$ cat src/rtl/counter_sweep_ctrl.sv
// Sweeps an external up/down counter between lo and hi in ramp-up, ramp-down or triangle mode.
// Latency: start is accepted at the first edge, then one LOAD cycle; outputs decode combinationally from state and count.
// Backpressure: none. start is ignored while busy, and stop aborts to IDLE at the next edge.
module counter_sweep_ctrl #(
  parameter int WIDTH = 8
) (
  input  logic             clk,
  input  logic             rst,
  input  logic             start,
  input  logic             stop,
  input  logic [1:0]       mode,
  input  logic [WIDTH-1:0] lo,
  input  logic [WIDTH-1:0] hi,
  input  logic [7:0]       n_sweeps,
  input  logic [WIDTH-1:0] count,
  output logic             cnt_en,
  output logic             up_down,
  output logic             cnt_load,
  output logic [WIDTH-1:0] load_val,
  output logic             busy,
  output logic             done,
  output logic             err
);

  localparam logic [2:0] S_IDLE = 3'd0;
  localparam logic [2:0] S_LOAD = 3'd1;
  localparam logic [2:0] S_UP   = 3'd2;
  localparam logic [2:0] S_DN   = 3'd3;
  localparam logic [2:0] S_DONE = 3'd4;

  localparam logic [1:0] M_UP  = 2'b00;
  localparam logic [1:0] M_DN  = 2'b01;
  localparam logic [1:0] M_TRI = 2'b10;

  logic [2:0]       state;
  logic [1:0]       mode_r;
  logic [WIDTH-1:0] lo_r;
  logic [WIDTH-1:0] hi_r;
  logic [7:0]       nsw_r;
  logic [7:0]       sweep_cnt;

  logic       up_end;
  logic       dn_end;
  logic [7:0] sweep_inc;
  logic       last_sweep;
  logic [2:0] after_sweep;

  assign up_end = (state == S_UP) && (count == hi_r);
  assign dn_end = (state == S_DN) && (count == lo_r);

  // Saturating, so an endless run (nsw_r == 0) never wraps back through a small value.
  assign sweep_inc   = (sweep_cnt == 8'hFF) ? 8'hFF : sweep_cnt + 8'd1;
  assign last_sweep  = (nsw_r != 8'd0) && (sweep_inc == nsw_r);
  assign after_sweep = last_sweep ? S_DONE : ((mode_r == M_TRI) ? S_UP : S_LOAD);

  always_ff @(posedge clk or negedge rst) begin
    if (!rst) begin
      state     <= S_IDLE;
      mode_r    <= '0;
      lo_r      <= '0;
      hi_r      <= '0;
      nsw_r     <= '0;
      sweep_cnt <= '0;
      err       <= 1'b0;
    end else begin
      err <= 1'b0;
      if (stop && (state != S_IDLE)) begin
        state <= S_IDLE;
      end else begin
        case (state)
          S_IDLE: begin
            if (start) begin
              if ((mode == 2'b11) || (lo >= hi)) begin
                err <= 1'b1;
              end else begin
                mode_r    <= mode;
                lo_r      <= lo;
                hi_r      <= hi;
                nsw_r     <= n_sweeps;
                sweep_cnt <= '0;
                state     <= S_LOAD;
              end
            end
          end
          S_LOAD: state <= (mode_r == M_DN) ? S_DN : S_UP;
          S_UP: begin
            if (up_end) begin
              if (mode_r == M_TRI) begin
                state <= S_DN;
              end else begin
                sweep_cnt <= sweep_inc;
                state     <= after_sweep;
              end
            end
          end
          S_DN: begin
            if (dn_end) begin
              sweep_cnt <= sweep_inc;
              state     <= after_sweep;
            end
          end
          S_DONE:  state <= S_IDLE;
          default: state <= S_IDLE;
        endcase
      end
    end
  end

  always_comb begin
    busy     = (state != S_IDLE);
    done     = (state == S_DONE);
    cnt_load = (state == S_LOAD);
    up_down  = (state != S_DN);
    cnt_en   = ((state == S_UP) && (count != hi_r)) || ((state == S_DN) && (count != lo_r));
    load_val = '0;
    if (cnt_load) begin
      load_val = (mode_r == M_DN) ? hi_r : lo_r;
    end
  end

endmodule

$ cat config.mk
export PLATFORM = asap7
export DESIGN_NAME = counter_sweep_ctrl
export DESIGN_NICKNAME = d
export VERILOG_FILES = /design/src/rtl/counter_sweep_ctrl.sv
export SDC_FILE = /design/constraint.sdc
export NUM_CORES = 1
export LEC_CHECK = 0
export BUFFER_PORTS_ARGS = -buffer_cell BUFx4_ASAP7_75t_R
export CAP_MARGIN = 40
export CELL_PAD_IN_SITES_DETAIL_PLACEMENT = 1
export CELL_PAD_IN_SITES_GLOBAL_PLACEMENT = 1
export CORE_MARGIN = 2
export CORE_UTILIZATION = 43
export CORNER = TC
export DETAILED_ROUTE_END_ITERATION = 16
export GPL_ROUTABILITY_DRIVEN = 0
export PLACE_DENSITY = 0.83
export SLEW_MARGIN = 10
export SYNTH_ARGS = -nofsm -noshare
export SYNTH_HDL_FRONTEND = slang
export SYNTH_SLANG_ARGS = --single-unit
$ cat constraint.sdc
# times in ps, capacitances in fF
create_clock -name clk -period 1060 [get_ports clk]
set_clock_uncertainty 5 [all_clocks]
set_input_delay 106 -clock clk [delete_from_list [all_inputs] [get_ports clk]]
set_output_delay 106 -clock clk [all_outputs]
set_load 10 [all_outputs]
# Yosys cells after proc, flatten, opt, wreduce, memory -nomap -nowiden
# Index checks and enable logic that the tools add are counted.
word_totals:
  register_bits: 38
  out_inout_bits: 14
  elab_cells: 72
classes:
  add_sub_neg: 1
  n_lt_le_gt_ge: 1
  eq_ne: 23
  n_mux: 23
  n_bitwise: 2
  reduce_logical: 15
op_table:
  columns: ["cell", "n"]
  rows:
  - ["8-bit two-way mux", 8]
  - ["8-bit == test", 3]
  - ["8-bit one-hot mux with 3 select lines", 1]
  - ["3-bit two-way mux", 7]
  - ["8-bit != test", 2]
  - ["3-bit one-hot mux with 4 select lines", 1]
  - ["2-bit != test, second input constant", 5]
  - ["3-bit by 2-bit != test with 1-bit output, second input constant", 3]
  - ["8-bit by 1-bit adder with 8-bit output, second input constant", 1]
  - ["8-bit == test, second input constant", 1]
  - ["8-bit >= comparator", 1]
  - ["4-bit AND reduction", 2]
  - ["8-bit nonzero test", 1]
  - ["7-bit AND reduction", 1]
  - ["3-bit by 2-bit == test with 1-bit output, second input constant", 2]
  - ["1-bit logical AND", 6]
  - ["3-bit != test, second input constant", 2]
  - ["3-bit nonzero test", 2]
  - ["1-bit two-way mux", 5]
  - ["2-bit == test, second input constant", 2]
  - ["3-bit by 1-bit == test with 1-bit output, second input constant", 1]
  - ["3-bit == test, second input constant", 1]
  - ["3-bit zero test", 1]
  - ["2-bit by 1-bit == test with 1-bit output, second input constant", 1]
  - ["other kinds (3)", 5]

# Depth between registers and ports, before layout
# Gate-level depths: netlist of run 1.
depth:
  ltp_word: 9
  ltp_mapped: 10
  mapped_depth_nobuf: 7

# Least setup slack after synthesis of run 1
# Ideal clock, no wire load.
synth_path:
  path_kind: "input to output"
  from: "input port count[4]"
  to: "output port cnt_en"
  arrival_time_ps: 263.5
  required_ps: 949.0
  setup_slack_ps: 685.5
  cell_stages: 5
  n_path_buf: 0
  cell_sequence: "XNOR2x2 > OR4x1 > OA21x2 > OAI21x1 > INVx1"
synth_via:
  elab_chain_len: 3
synth_rtl:
  columns: ["item", "line_no", "text"]
  rows:
  - ["from (decl)", "15", "input logic [WIDTH-1:0] count,"]
  - ["8-bit != test", "114", "cnt_en = ((state == S_UP) && (count != hi_r)) || ((state == S_DN) && (count != lo_r));"]
  - ["1-bit logical AND", "114", null]
  - ["1-bit logical OR *", "114", null]
  - ["to (decl)", "16", "output logic cnt_en,"]
# Every way passes the cells marked *; elsewhere a longest branch is shown, timed or not.

# Final worst setup path of run 1
layout_path:
  from: "register state[2]"
  to: "output port busy"
layout_via:
  elab_chain_len: 1
layout_rtl:
  columns: ["item", "line_no", "text"]
  rows:
  - ["from (decl)", "35", "logic [2:0] state;"]
  - ["from (signal assigned)", "85", "S_LOAD: state <= (mode_r == M_DN) ? S_DN : S_UP;"]
  - ["from (signal assigned)", "92", "state <= after_sweep;"]
  - ["from (signal assigned)", "99", "state <= after_sweep;"]
  - ["3-bit nonzero test", "110", "busy = (state != S_IDLE);"]
  - ["to (decl)", "20", "output logic busy,"]
# No other way between the ends.

==> metrics.md, run 1 <==
| Metric | Value |
|---|---|
| Status | completed |
| Synth warn | 1 |
| Switch share | ~46% |
| Cell area after synthesis | 39.7 um^2 |
| Largest net degree at the start of global routing | 39 |
| Vias | just over 3,000 |
| Sequential cell area fraction in the yosys report | a little over a third |
| Static leakage | 33.5 nW |
| Hold buffer count at cts | 0 |
| Worst EP required | between 900 and 1000 ps |
| Final ANT Viol Nets | 0 |
| Area share of the largest cell type after synthesis | a little over a third |
| Flops & latches, synth | 38 |
| Slowest stage delay, CP | about 120 ps |
| Worst-case reg-to-reg path depth | 3 |
| DP HPWL | about 760 um |
| Synth async-reset ratio | 100% |
| First-pass GRT wire length | roughly 1500 um |
| Unrepaired setup endpoints after global routing | false |
| Fill cells | between 600 and 700 |
| Overall Global Routing Usage | 6.34% |
| Max FO, Critical Path | 31 |
| Crit path DAT | roughly 370 ps |
| Nets | around 420 |
| R2R Path Start | state[2]$_DFFE_PN0P_ |
| Period utilisation layout | approximately 45% |
| Num Clock Sinks | 38 |
| Ys flop type | DFFASRHQNx1 |
| Fmax | ~2100 MHz |
| Max Root-Sink Buffers | 2 |
| Critical R2R Capture | lo_r[6]$_DFFE_PN0P_ |
| Register share of total power | about a third |
| Routed len/inst | between 2 and 2.5 um |
| Synthesized netlist cell count | between 300 and 400 |
| Worst Hold Class | input port to async pin |
| Critical path endpoint category | output port |
| Slew HR | 31.4% |
| Root buffer cell | BUFx2 |
| Io pins | 52 |
| Power Density | 5240 mW/mm^2 |
| Clock latency on the worst-skew pair | 55 ps |
| Drt pass-1 iters | 3 |
| Distinct cell type count after synthesis | 33 |
| Area leader, netlist | DFFASRHQNx1 |
| Area Growth Syn to Fin | 19.7% |
| Final min period | ~480 ps |
| Critical path type | flop to output port |
| P_sw | 0.114 mW |
| Comb power frac | roughly three fifths |
| Post-route design area | ~47 um^2 |
| Initial drt markers | 107 |
| Avg Inst Size Synth | approximately 0.13 um^2 |
| Placeable core area | 87.2 um^2 |
| Total Wirelength | just over 900 um |
| TNS Setup | 0 ps |
| CTS tree | done |
| Worst slew pin tran | around 220 ps |
| DR DRC count | 0 |
| Clk pwr share | 9.3% |
| Initial Util | between 40% and 50% |
| H-tree levels | 2 |
| Most frequent cells after synthesis | 44 x INVx1, 38 x DFFASRHQNx1, 33 x AND3x1 |
| Rows | 34 |
| Top cells by area, synth | DFFASRHQNx1 36%, XNOR2x2 8.1%, AND3x1 7.3% |
| Total internal power | about 0.13 mW |
| Die Span Y | 13.6 um |
| Final setup fails | 0 |
| Diode count | 0 |
| Slew Viols, Final | 0 |
| CP bufs+invs | 2 |
| Post-CTS sizing | 0 |
| FF-to-FF setup slack | 647 ps |
| Most common cell in the synthesized netlist | INVx1 |
| Die width | roughly 14 um |
| Grt ovf | 0 |
| Placed Area | about 47 um^2 |
| IO buf count | 51 |
| Clock slew at reported path FFs | around 36 ps |
| Die area | 185 um^2 |
| Vias/cell | ~6.8 |
| Total CTS buffers | 5 |
| Peak VDD IR | 1.70 mV |
| Final Hold Viols | 0 |
| Largest delay share family, worst path | simple AND/OR/NAND/NOR gates |
| Crit path cell chain | AND3x1, INVx1, BUFx4 |
| Setup Fix Bufs, Post-CTS | 0 |
| Slowest-stage cell, CP | AND3x1 |
| Max Cap Viol | 0 |
| Critical path launch point type | flop |
| Layout cell share with drive strength beyond 1 | a little under a third |
| Vias in the first global route | around 3,000 |
==> per-stage QoR <==
| step | worst slack, ps | cells | util, % | hold slack [ps] | power [mW] |
|---|---|---|---|---|---|
| finish | 584 | 448 | 54.4 | 56.1 | 0.249 |
| global route | 568 | 448 | 54.4 | 54.5 | 0.258 |
| CTS | 584 | 448 | 54.4 | 56.4 | 0.249 |
| detailed placement | 556 | 440 | 53.6 | 64.9 | 0.227 |
| global placement | 565 | 440 | 53.6 | 64.0 | 0.225 |
| floorplan | 686 | 341 | - | 59.8 | 0.202 |
==> state kept, by name, indices dropped and copies added (netlist names) <==
signal	cells
lo_r	8
err	1
mode_r	2
state	3
hi_r	8
nsw_r	8
sweep_cnt	8
==> metal layers <==
layer | wire length [um] | vias up | global-route usage (%)
M2 | 340 | 1693 | 14.2
M6 | 0 | 0 | 0
M3 | 447 | 179 | 12.1
M4 | 114 | 33 | 3.22
M1 | - | 1157 | -
M5 | 26 | 0 | 1.56
M7 | 0 | - | 0
==> how the worst max path moves through the flow <==
stage,cells after the start,startpoint,endpoint
global route,3,state[2]$_DFFE_PN0P_,busy
detailed placement,8,lo[4],lo_r[3]$_DFFE_PN0P_
finish,3,state[2]$_DFFE_PN0P_,busy
global placement,8,lo[3],lo_r[1]$_DFFE_PN0P_
floorplan,5,count[4],cnt_en
CTS,3,state[2]$_DFFE_PN0P_,busy
==> worst register-to-register path, delay by kind of cell, from the launching register on <==
kind / cells / stage delay (ps)
DFF: 1 / 96
and+or+nand+nor: 2 / 247
AOI/OAI and AO/OA: 1 / 48
==> cells in the final DEF (no fill, tap or decap), drive strengths merged <==
cell type  instances
BUF               57
INV               46
DFFASRHQN         38
TIEHI             38
AND3              33
AO21              31
XNOR2             20
OR3               19
OAI21             12
OA211             11
OR4               11
NAND2             10
OA21               9
NOR2               8
AOI22              7
AOI21              7
AND2               5
OR2                3
AO22               2
XOR2               2
OAI22              1
AO221              1
OA222              1
AO222              1
NAND3              1
AND4               1
OA22               1
NOR3               1
OA33               1
OA31               1
MAJ                1
==> power by group through the flow <==
| stage | clock, mW | combinational [mW] | sequential, mW |
|---|---|---|---|
| 6_report | 0.0232 | 0.146 | 0.0793 |
| 3_5_place_dp | 0 | 0.146 | 0.0808 |
| 2_1_floorplan | 0 | 0.128 | 0.0742 |
| 3_3_place_gp | 0 | 0.144 | 0.0802 |
| 5_1_grt | 0.0246 | 0.152 | 0.0809 |
| 4_1_cts | 0.0234 | 0.147 | 0.0794 |
==> area by class of cell <==
type                            count  area [um^2]  share of cell area (%)
Timing Repair Buffer               51         5.21                    11.0
Clock buffer                        6        0.539                    1.14
Inverter                           44         1.92                    4.06
Clock inverter                      2        0.146                   0.307
Multi-Input combinational cell    201         21.6                    45.5
Sequential cell                    38         14.4                    30.4
Tie cell                           38         1.66                    3.50
Tap cell                           68         1.98                    4.18
==> cells by family after synthesis <==
group	after synthesis	share of synthesized area, %
and+or+nand+nor	92	21.1
AOI/OAI and AO/OA	86	24.1
buffers and inverters	64	9.12
DFF	38	36.3
xor gates and xnor gates	22	8.90
adders and majority gates	1	0.331
other	1	0.110
(Power assumes the default switching activity.)
==> inputs of run 2 (changes only) <==
==> constraint.sdc (replaced) <==
# times in ps, capacitances in fF
create_clock -name clk -period 460 [get_ports clk]
set_clock_uncertainty 5 [all_clocks]
set_input_delay 46 -clock clk [delete_from_list [all_inputs] [get_ports clk]]
set_output_delay 46 -clock clk [all_outputs]
set_load 10 [all_outputs]
==> run 2 against run 1 <==
Effect of this change: cell area up 0.89%; die area unchanged; cell count up 1.3%; critical path type unchanged; critical endpoint unchanged.
==> metrics.md, run 2 (synthesis results as in run 1) <==
| Metric | Value |
|---|---|
| Status | completed |
| DR DRC count | 0 (unchanged) |
| Nets | 423 (+1.4%) |
| Clock slew at reported path FFs | 42 ps (+6 ps) |
| M4 Use GR | 2.72% (-0.50 points) |
| Total Wirelength | 952 um (+2.6%) |
| Slew HR | 66.3% (+35 points) |
| Worst slew pin tran | 108 ps (-112 ps) |
| Most common cell after layout, fill and taps aside | BUFx4 |
| Total internal power | 0.306 mW (+130%) |
| Placed Area | 47.1 um^2 (+0.75%) |
| Clock latency on the worst-skew pair | 57 ps (+2 ps) |
| Root buffer cell | BUFx2 |
| Most frequent cells in the layout | 51 x BUFx4, 44 x INVx1, 38 x DFFASRHQNx1, 38 x TIEHIx1, 33 x AND3x1 |
| Final setup fails | 0 (unchanged) |
| Vias | 3,099 (+1.2%) |
| M2 usage | 14.7% (+0.52 points) |
| Largest net degree at the start of global routing | 39 (unchanged) |
| Max FO, Critical Path | 18 (-42%) |
| Worst Hold Class | input port to async pin |
| Setup Slack @ Placement | 81.1 ps (-475 ps) |
| CP startpoint | state[2]$_DFFE_PN0P_ |
| Critical path launch point type | flop |
| Io pins | 52 (unchanged) |
| Vias/cell | 6.83 (-0.13%) |
| Die Span Y | 13.6 um (unchanged) |
| Slowest stage delay, CP | 96 ps (-23 ps) |
| Final min period | ~400 ps |
| Layout cell share with drive strength beyond 1 | 31.3% (+1.1 points) |
| Num Clock Sinks | 38 (unchanged) |
| Min setup slack post-route | 62.8 ps (-521 ps) |
| H-tree levels | 2 (unchanged) |
| Area Growth Syn to Fin | 20.7% |
| Peak VDD IR | 4.46 mV (+160%) |
| Static leakage | 34.2 nW (+2.0%) |
| Post-route design area | 47.9 um^2 (+0.89%) |
| Die area | 185 um^2 (unchanged) |
| IO buf count | 51 (unchanged) |
| CTS tree | done |
| Critical path endpoint category | output port |
| TNS Setup | 0 ps (unchanged) |
| Diode count | 0 (unchanged) |
| Unrepaired setup endpoints after global routing | false |
| Crit path cell chain | AND3x1, BUFx3, INVx1, BUFx4 |
| Die width | 13.6 um (unchanged) |
| Drt pass-1 iters | 3 (unchanged) |
| Initial Util | 45.5% (unchanged) |
| Placeable core area | 87.2 um^2 (unchanged) |
| Final ANT Viol Nets | 0 (unchanged) |
| GRT Max-Usage Layer | M2 |
| Max Cap Viol | 0 (unchanged) |
| Comb power frac | 59.2% (+0.4 points) |
| Fmax | roughly 2500 MHz |
| Worst EP required | 409 ps (-540 ps) |
| R2R Path Start | sweep_cnt[3]$_DFFE_PN0P_ |
| Grt ovf | 0 (unchanged) |
| Register share of total power | 31.9% (about the same) |
| Clk pwr share | 8.9% (-0.4 points) |
| Final Hold Viols | 0 (unchanged) |
| Total CTS buffers | 5 (unchanged) |
| P_sw | 0.269 mW (+140%) |
| Critical path type | flop to output port |
| Crit path DAT | 346 ps (-19 ps) |
| Power Density | 12,000 mW/mm^2 (+130%) |
| M3 usage | 12.1% (+0.033 points) |
| Initial drt markers | 151 (+41%) |
| Vias in the first global route | 2,952 (+0.24%) |
| Slowest-stage cell, CP | DFFASRHQNx1 |
| Period utilisation layout | ~86% |
| Worst hold slack | 7.01 ps (-49.1 ps) |
| First-pass GRT wire length | 1520 um (+0.73%) |
| Rows | 34 (unchanged) |
| Routed len/inst | 2.10 um (+1.2%) |
| DP HPWL | 755 um (-0.32%) |
| Switch share | 46.8% (+0.88 points) |
| Overall Global Routing Usage | 6.39% (+0.050 points) |
| Max Root-Sink Buffers | 2 (unchanged) |
| Slew Viols, Final | 0 (unchanged) |
run 2: cell count changes in the layout (fill, tap and decap cells not counted):
cell   previous run  this run
BUFx3             0         4
BUFx2             5         7
INVx4             0         2
BUFx8             1         0
INVx3             2         1
run 2: through the flow:
step,util (%),power (mW),std cells
floorplan,-,0.465,341
global placement,54.0,0.523,444
detailed placement,54.0,0.528,444
CTS,54.9,0.577,454
global route,54.9,0.596,454
finish,54.9,0.574,454
run 2: power by group through the flow:
stage / Sequential (mW) / Combinational (mW) / Clock [mW]
3_3_place_gp: 0.185 / 0.338 / 0
5_1_grt: 0.187 / 0.355 / 0.0541
6_report: 0.183 / 0.340 / 0.0511
4_1_cts: 0.183 / 0.342 / 0.0518
2_1_floorplan: 0.171 / 0.294 / 0
3_5_place_dp: 0.187 / 0.341 / 0
run 2: cell type report:
type	count	area, um^2
fillers	658	39.4
flip-flops and latches	38	14.4
multi-input cells	201	21.6
repair buffers	57	5.70
well taps	68	1.98
inverters	44	1.92
clock inverters	3	0.248
clock buffers	5	0.365
tie cells	38	1.66
run 2: worst max-delay path, delay by kind of cell (launching register included):
family	cells	cell delay (ps)
buffers and inverters	3	109
DFF	1	96
and+or+nand+nor	1	77
run 2: layer usage:
layer	vias to the layer above	wire length [um]
M4	31	96
M5	0	32
M2	1737	371
M6	0	0
M7	-	0
M1	1169	-
M3	162	452
run 2: worst paths after layout:
kind                                        end  slack (ps)  cells past startpoint
setup reg to reg           state[1]$_DFFE_PN0P_          75                      7
max in group asynchronous   lo_r[6]$_DFFE_PN0P_         410                      2
hold / removal              hi_r[3]$_DFFE_PN0P_           7                      2
setup / recovery                           busy          63                      4
hold reg to reg             hi_r[1]$_DFFE_PN0P_          61                      1
min in group clk           state[0]$_DFFE_PN0P_          10                      3
run 2: what timing repair did:
action / 4_1_cts / 5_1_grt
setup buffers: 0 / 0
setup endpoints to repair: 0 / 0
resized for setup: 0 / 0
hold endpoints to repair: 39 / 0
hold buffers: 2 / 0
==> inputs of run 3 (changes only) <==
--- a/config.mk
+++ b/config.mk
@@ -5,6 +5,7 @@
 export SDC_FILE = /design/constraint.sdc
 export NUM_CORES = 1
 export LEC_CHECK = 0
+export ABC_AREA = 1
 export BUFFER_PORTS_ARGS = -buffer_cell BUFx4_ASAP7_75t_R
 export CAP_MARGIN = 40
 export CELL_PAD_IN_SITES_DETAIL_PLACEMENT = 1
==> run 3 against run 2 <==
Effect of this change: critical path depth is 2 higher; via count is 5.4% lower; core utilization is 1.2 points lower; cell area is 7.0% higher; largest power group unchanged.
==> metrics.md, run 3 <==
| Metric | Value |
|---|---|
| CTS tree | done |
| Num Clock Sinks | 38 (unchanged) |
| Post-CTS sizing | 0 (unchanged) |
| DP HPWL | 729 um (-3.4%) |
| Flops & latches, synth | 38 (unchanged) |
| Top cells by area, synth | DFFASRHQNx1 34%, NAND2x1 7.7%, NOR2x1 7.1% |
| Max Root-Sink Buffers | 2 (unchanged) |
| Worst EP required | 409 ps (about the same) |
| Wire length on M2 | 301 um (-19%) |
| Most frequent cells in the layout | 58 x INVx1, 51 x BUFx4, 38 x DFFASRHQNx1, 38 x TIEHIx1, 37 x NAND2x1 |
| First-pass GRT wire length | 1420 um (-6.3%) |
| Routed length on M4 | 75 um (-22%) |
| Overall Global Routing Usage | 5.61% (-0.79 points) |
| Critical path type | flop to output port |
| Slew HR | 38.2% (-28 points) |
| Setup Fix Bufs, Post-CTS | 0 (unchanged) |
| Die width | 13.9 um (+2.1%) |
| P_sw | 0.296 mW (+10%) |
| Peak VDD IR | 3.70 mV (-17%) |
| Cell area after synthesis | 42.0 um^2 (+6.0%) |
| Final ANT Viol Nets | 0 (unchanged) |
| Clock latency on the worst-skew pair | 55 ps (-2 ps) |
| Largest net degree at the start of global routing | 39 (unchanged) |
| Worst Hold Class | input port to flop |
| Slew Viols, Final | 0 (unchanged) |
| IO buf count | 51 (unchanged) |
| Area Growth Syn to Fin | 21.8% |
| Final min period | 393 ps (-4.24 ps) |
| Most common cell in the synthesized netlist | INVx1 |
| Area leader, netlist | DFFASRHQNx1 |
| Clk pwr share | 9.8% (+0.9 points) |
| Placeable core area | 95.5 um^2 (+9.5%) |
| FF-to-FF setup slack | 79 ps (+5 ps) |
| Vias in the first global route | 2,982 (+1.0%) |
| Max FO, Critical Path | 10 (-8) |
| Hold buffer count at cts | 1 (-1) |
| Vias/cell | 5.95 (-13%) |
| Period utilisation layout | 85.4% (-0.92 points) |
| Critical path endpoint category | output port |
| TNS Setup | 0 ps (unchanged) |
| Top Metal Used | M5 |
| Total Wirelength | 874 um (-8.2%) |
| Die area | 193 um^2 (+4.2%) |
| Rows | 36 (+5.9%) |
| Crit path DAT | 342 ps (-4 ps) |
| Root buffer cell | BUFx2 |
| Switch share | 46.9% (+0.080 points) |
| Synth async-reset ratio | 100% (unchanged) |
| Unrepaired setup endpoints after global routing | false |
| Total internal power | 0.335 mW (+9.7%) |
| Static leakage | 36.0 nW (+5.4%) |
| Max Cap Viol | 0 (unchanged) |
| Routed length on M3 | 447 um (-1.1%) |
| Synthesized netlist cell count | 329 (+8.2%) |
| Ys flop type | DFFASRHQNx1 |
| Distinct cell type count after synthesis | 27 (-18%) |
| Vias | 2,931 (-5.4%) |
| Nets | 458 (+8.3%) |
| Critical R2R Capture | sweep_cnt[7]$_DFFE_PN0P_ |
| Final setup fails | 0 (unchanged) |
| Power consumption | 0.631 mW (+9.8%) |
| Clock slew at reported path FFs | 34 ps (-8 ps) |
| Total CTS buffers | 5 (unchanged) |
| Grt ovf | 0 (unchanged) |
| Routed len/inst | 1.77 um (-15%) |
| Final Hold Viols | 0 (unchanged) |
| Area share of the largest cell type after synthesis | 34.3% (-2.1 points) |
| Synth warn | 1 (unchanged) |
| Register share of total power | 28.3% (-3.6 points) |
| R2R Path Start | state[1]$_DFFE_PN0P_ |
| Most frequent cells after synthesis | 58 x INVx1, 38 x DFFASRHQNx1, 37 x NAND2x1 |
| Worst-case reg-to-reg path depth | 9 (+2) |
| Avg Inst Size Synth | 0.128 um^2 (-2.0%) |
| CP startpoint | mode_r[1]$_DFFE_PN0P_ |
| DR DRC count | 0 (unchanged) |
| Status | completed |
| Fmax | 2540 MHz (+1.1%) |
| Comb power frac | 61.9% (+2.7 points) |
| H-tree levels | 2 (unchanged) |
| Initial Util | 44.0% (-1.4 points) |
| Layout cell share with drive strength beyond 1 | 28.5% (-2.8 points) |
| Critical path launch point type | flop |
| Diode count | 0 (unchanged) |
| Worst setup endpoint | load_val[4] |
| Io pins | 52 (unchanged) |
| Most common cell after layout, fill and taps aside | INVx1 |
| Sequential cell area fraction in the yosys report | 34.3% (-2.1 points) |
| Worst slew pin tran | 198 ps (+89.9 ps) |
| Die Span Y | 13.9 um (+2.1%) |
| Power Density | 12,300 mW/mm^2 (+2.6%) |
| Initial drt markers | 37 (-75%) |
| Drt pass-1 iters | 4 (+1) |
run 3: layer usage:
layer  vias to the layer above  global-route usage, %
M7                           -                      0
M6                           0                      0
M5                           0                   2.35
M4                          42                   2.25
M3                         118                   12.0
M2                        1588                   10.7
M1                        1183                      -
run 3: final cells by class:
| type | count | area (um^2) |
|---|---|---|
| fillers | 705 | 44.3 |
| multi-input cells | 222 | 24.1 |
| flip-flops and latches | 38 | 14.4 |
| repair buffers | 54 | 5.45 |
| inverters | 61 | 2.71 |
| well taps | 72 | 2.10 |
| tie cells | 38 | 1.66 |
| clock buffers | 8 | 0.816 |
run 3: worst min path at each step:
| stage | startpoint | cells after the start | slack (ps) | to |
|---|---|---|---|---|
| after floorplan | rst | 0 | 20 | err$_DFF_PN0_ |
| after global placement | rst | 1 | 63 | state[2]$_DFFE_PN0P_ |
| after detailed placement | rst | 1 | 64 | lo_r[6]$_DFFE_PN0P_ |
| after CTS | n_sweeps[7] | 2 | 10 | nsw_r[7]$_DFFE_PN0P_ |
| after global routing | n_sweeps[1] | 2 | 7 | nsw_r[1]$_DFFE_PN0P_ |
| final | n_sweeps[0] | 2 | 11 | nsw_r[0]$_DFFE_PN0P_ |
run 3: cell families after synthesis:
| group | count (synthesis) | synth area share [%] |
|---|---|---|
| buffers and inverters | 68 | 8.36 |
| xor gates and xnor gates | 25 | 9.54 |
| other | 1 | 0.104 |
| AOI/OAI and AO/OA | 85 | 21.7 |
| DFF | 38 | 34.3 |
| and+or+nand+nor | 111 | 25.8 |
| adders and majority gates | 1 | 0.312 |
run 3: worst max-delay path: stages (launching register included):
cell         delay [ps]
DFFASRHQNx1          69
INVx1                20
NOR2x1               43
INVx1                62
OA21x2               37
OA21x2               21
BUFx4                34
run 3: power by group through the flow:
stage	registers, mW	clock network (mW)	logic (mW)
floorplan	0.178	0	0.340
global route	0.182	0.0661	0.409
finish	0.178	0.0617	0.391
global placement	0.181	0	0.389
CTS	0.179	0.0628	0.394
detailed placement	0.182	0	0.392
run 3: through the flow:
stage               setup slack, ps  instances  util, %  instance area [um^2]  hold slack (ps)
finish                         67.0        493     53.6                  51.2             11.4
global route                   54.0        493     53.6                  51.2             7.28
CTS                            66.7        493     53.6                  51.2             10.4
detailed placement             82.6        484     52.7                  50.3             63.5
global placement               88.7        484     52.7                  50.3             63.5
floorplan                      98.4        366        -                  43.7             19.8
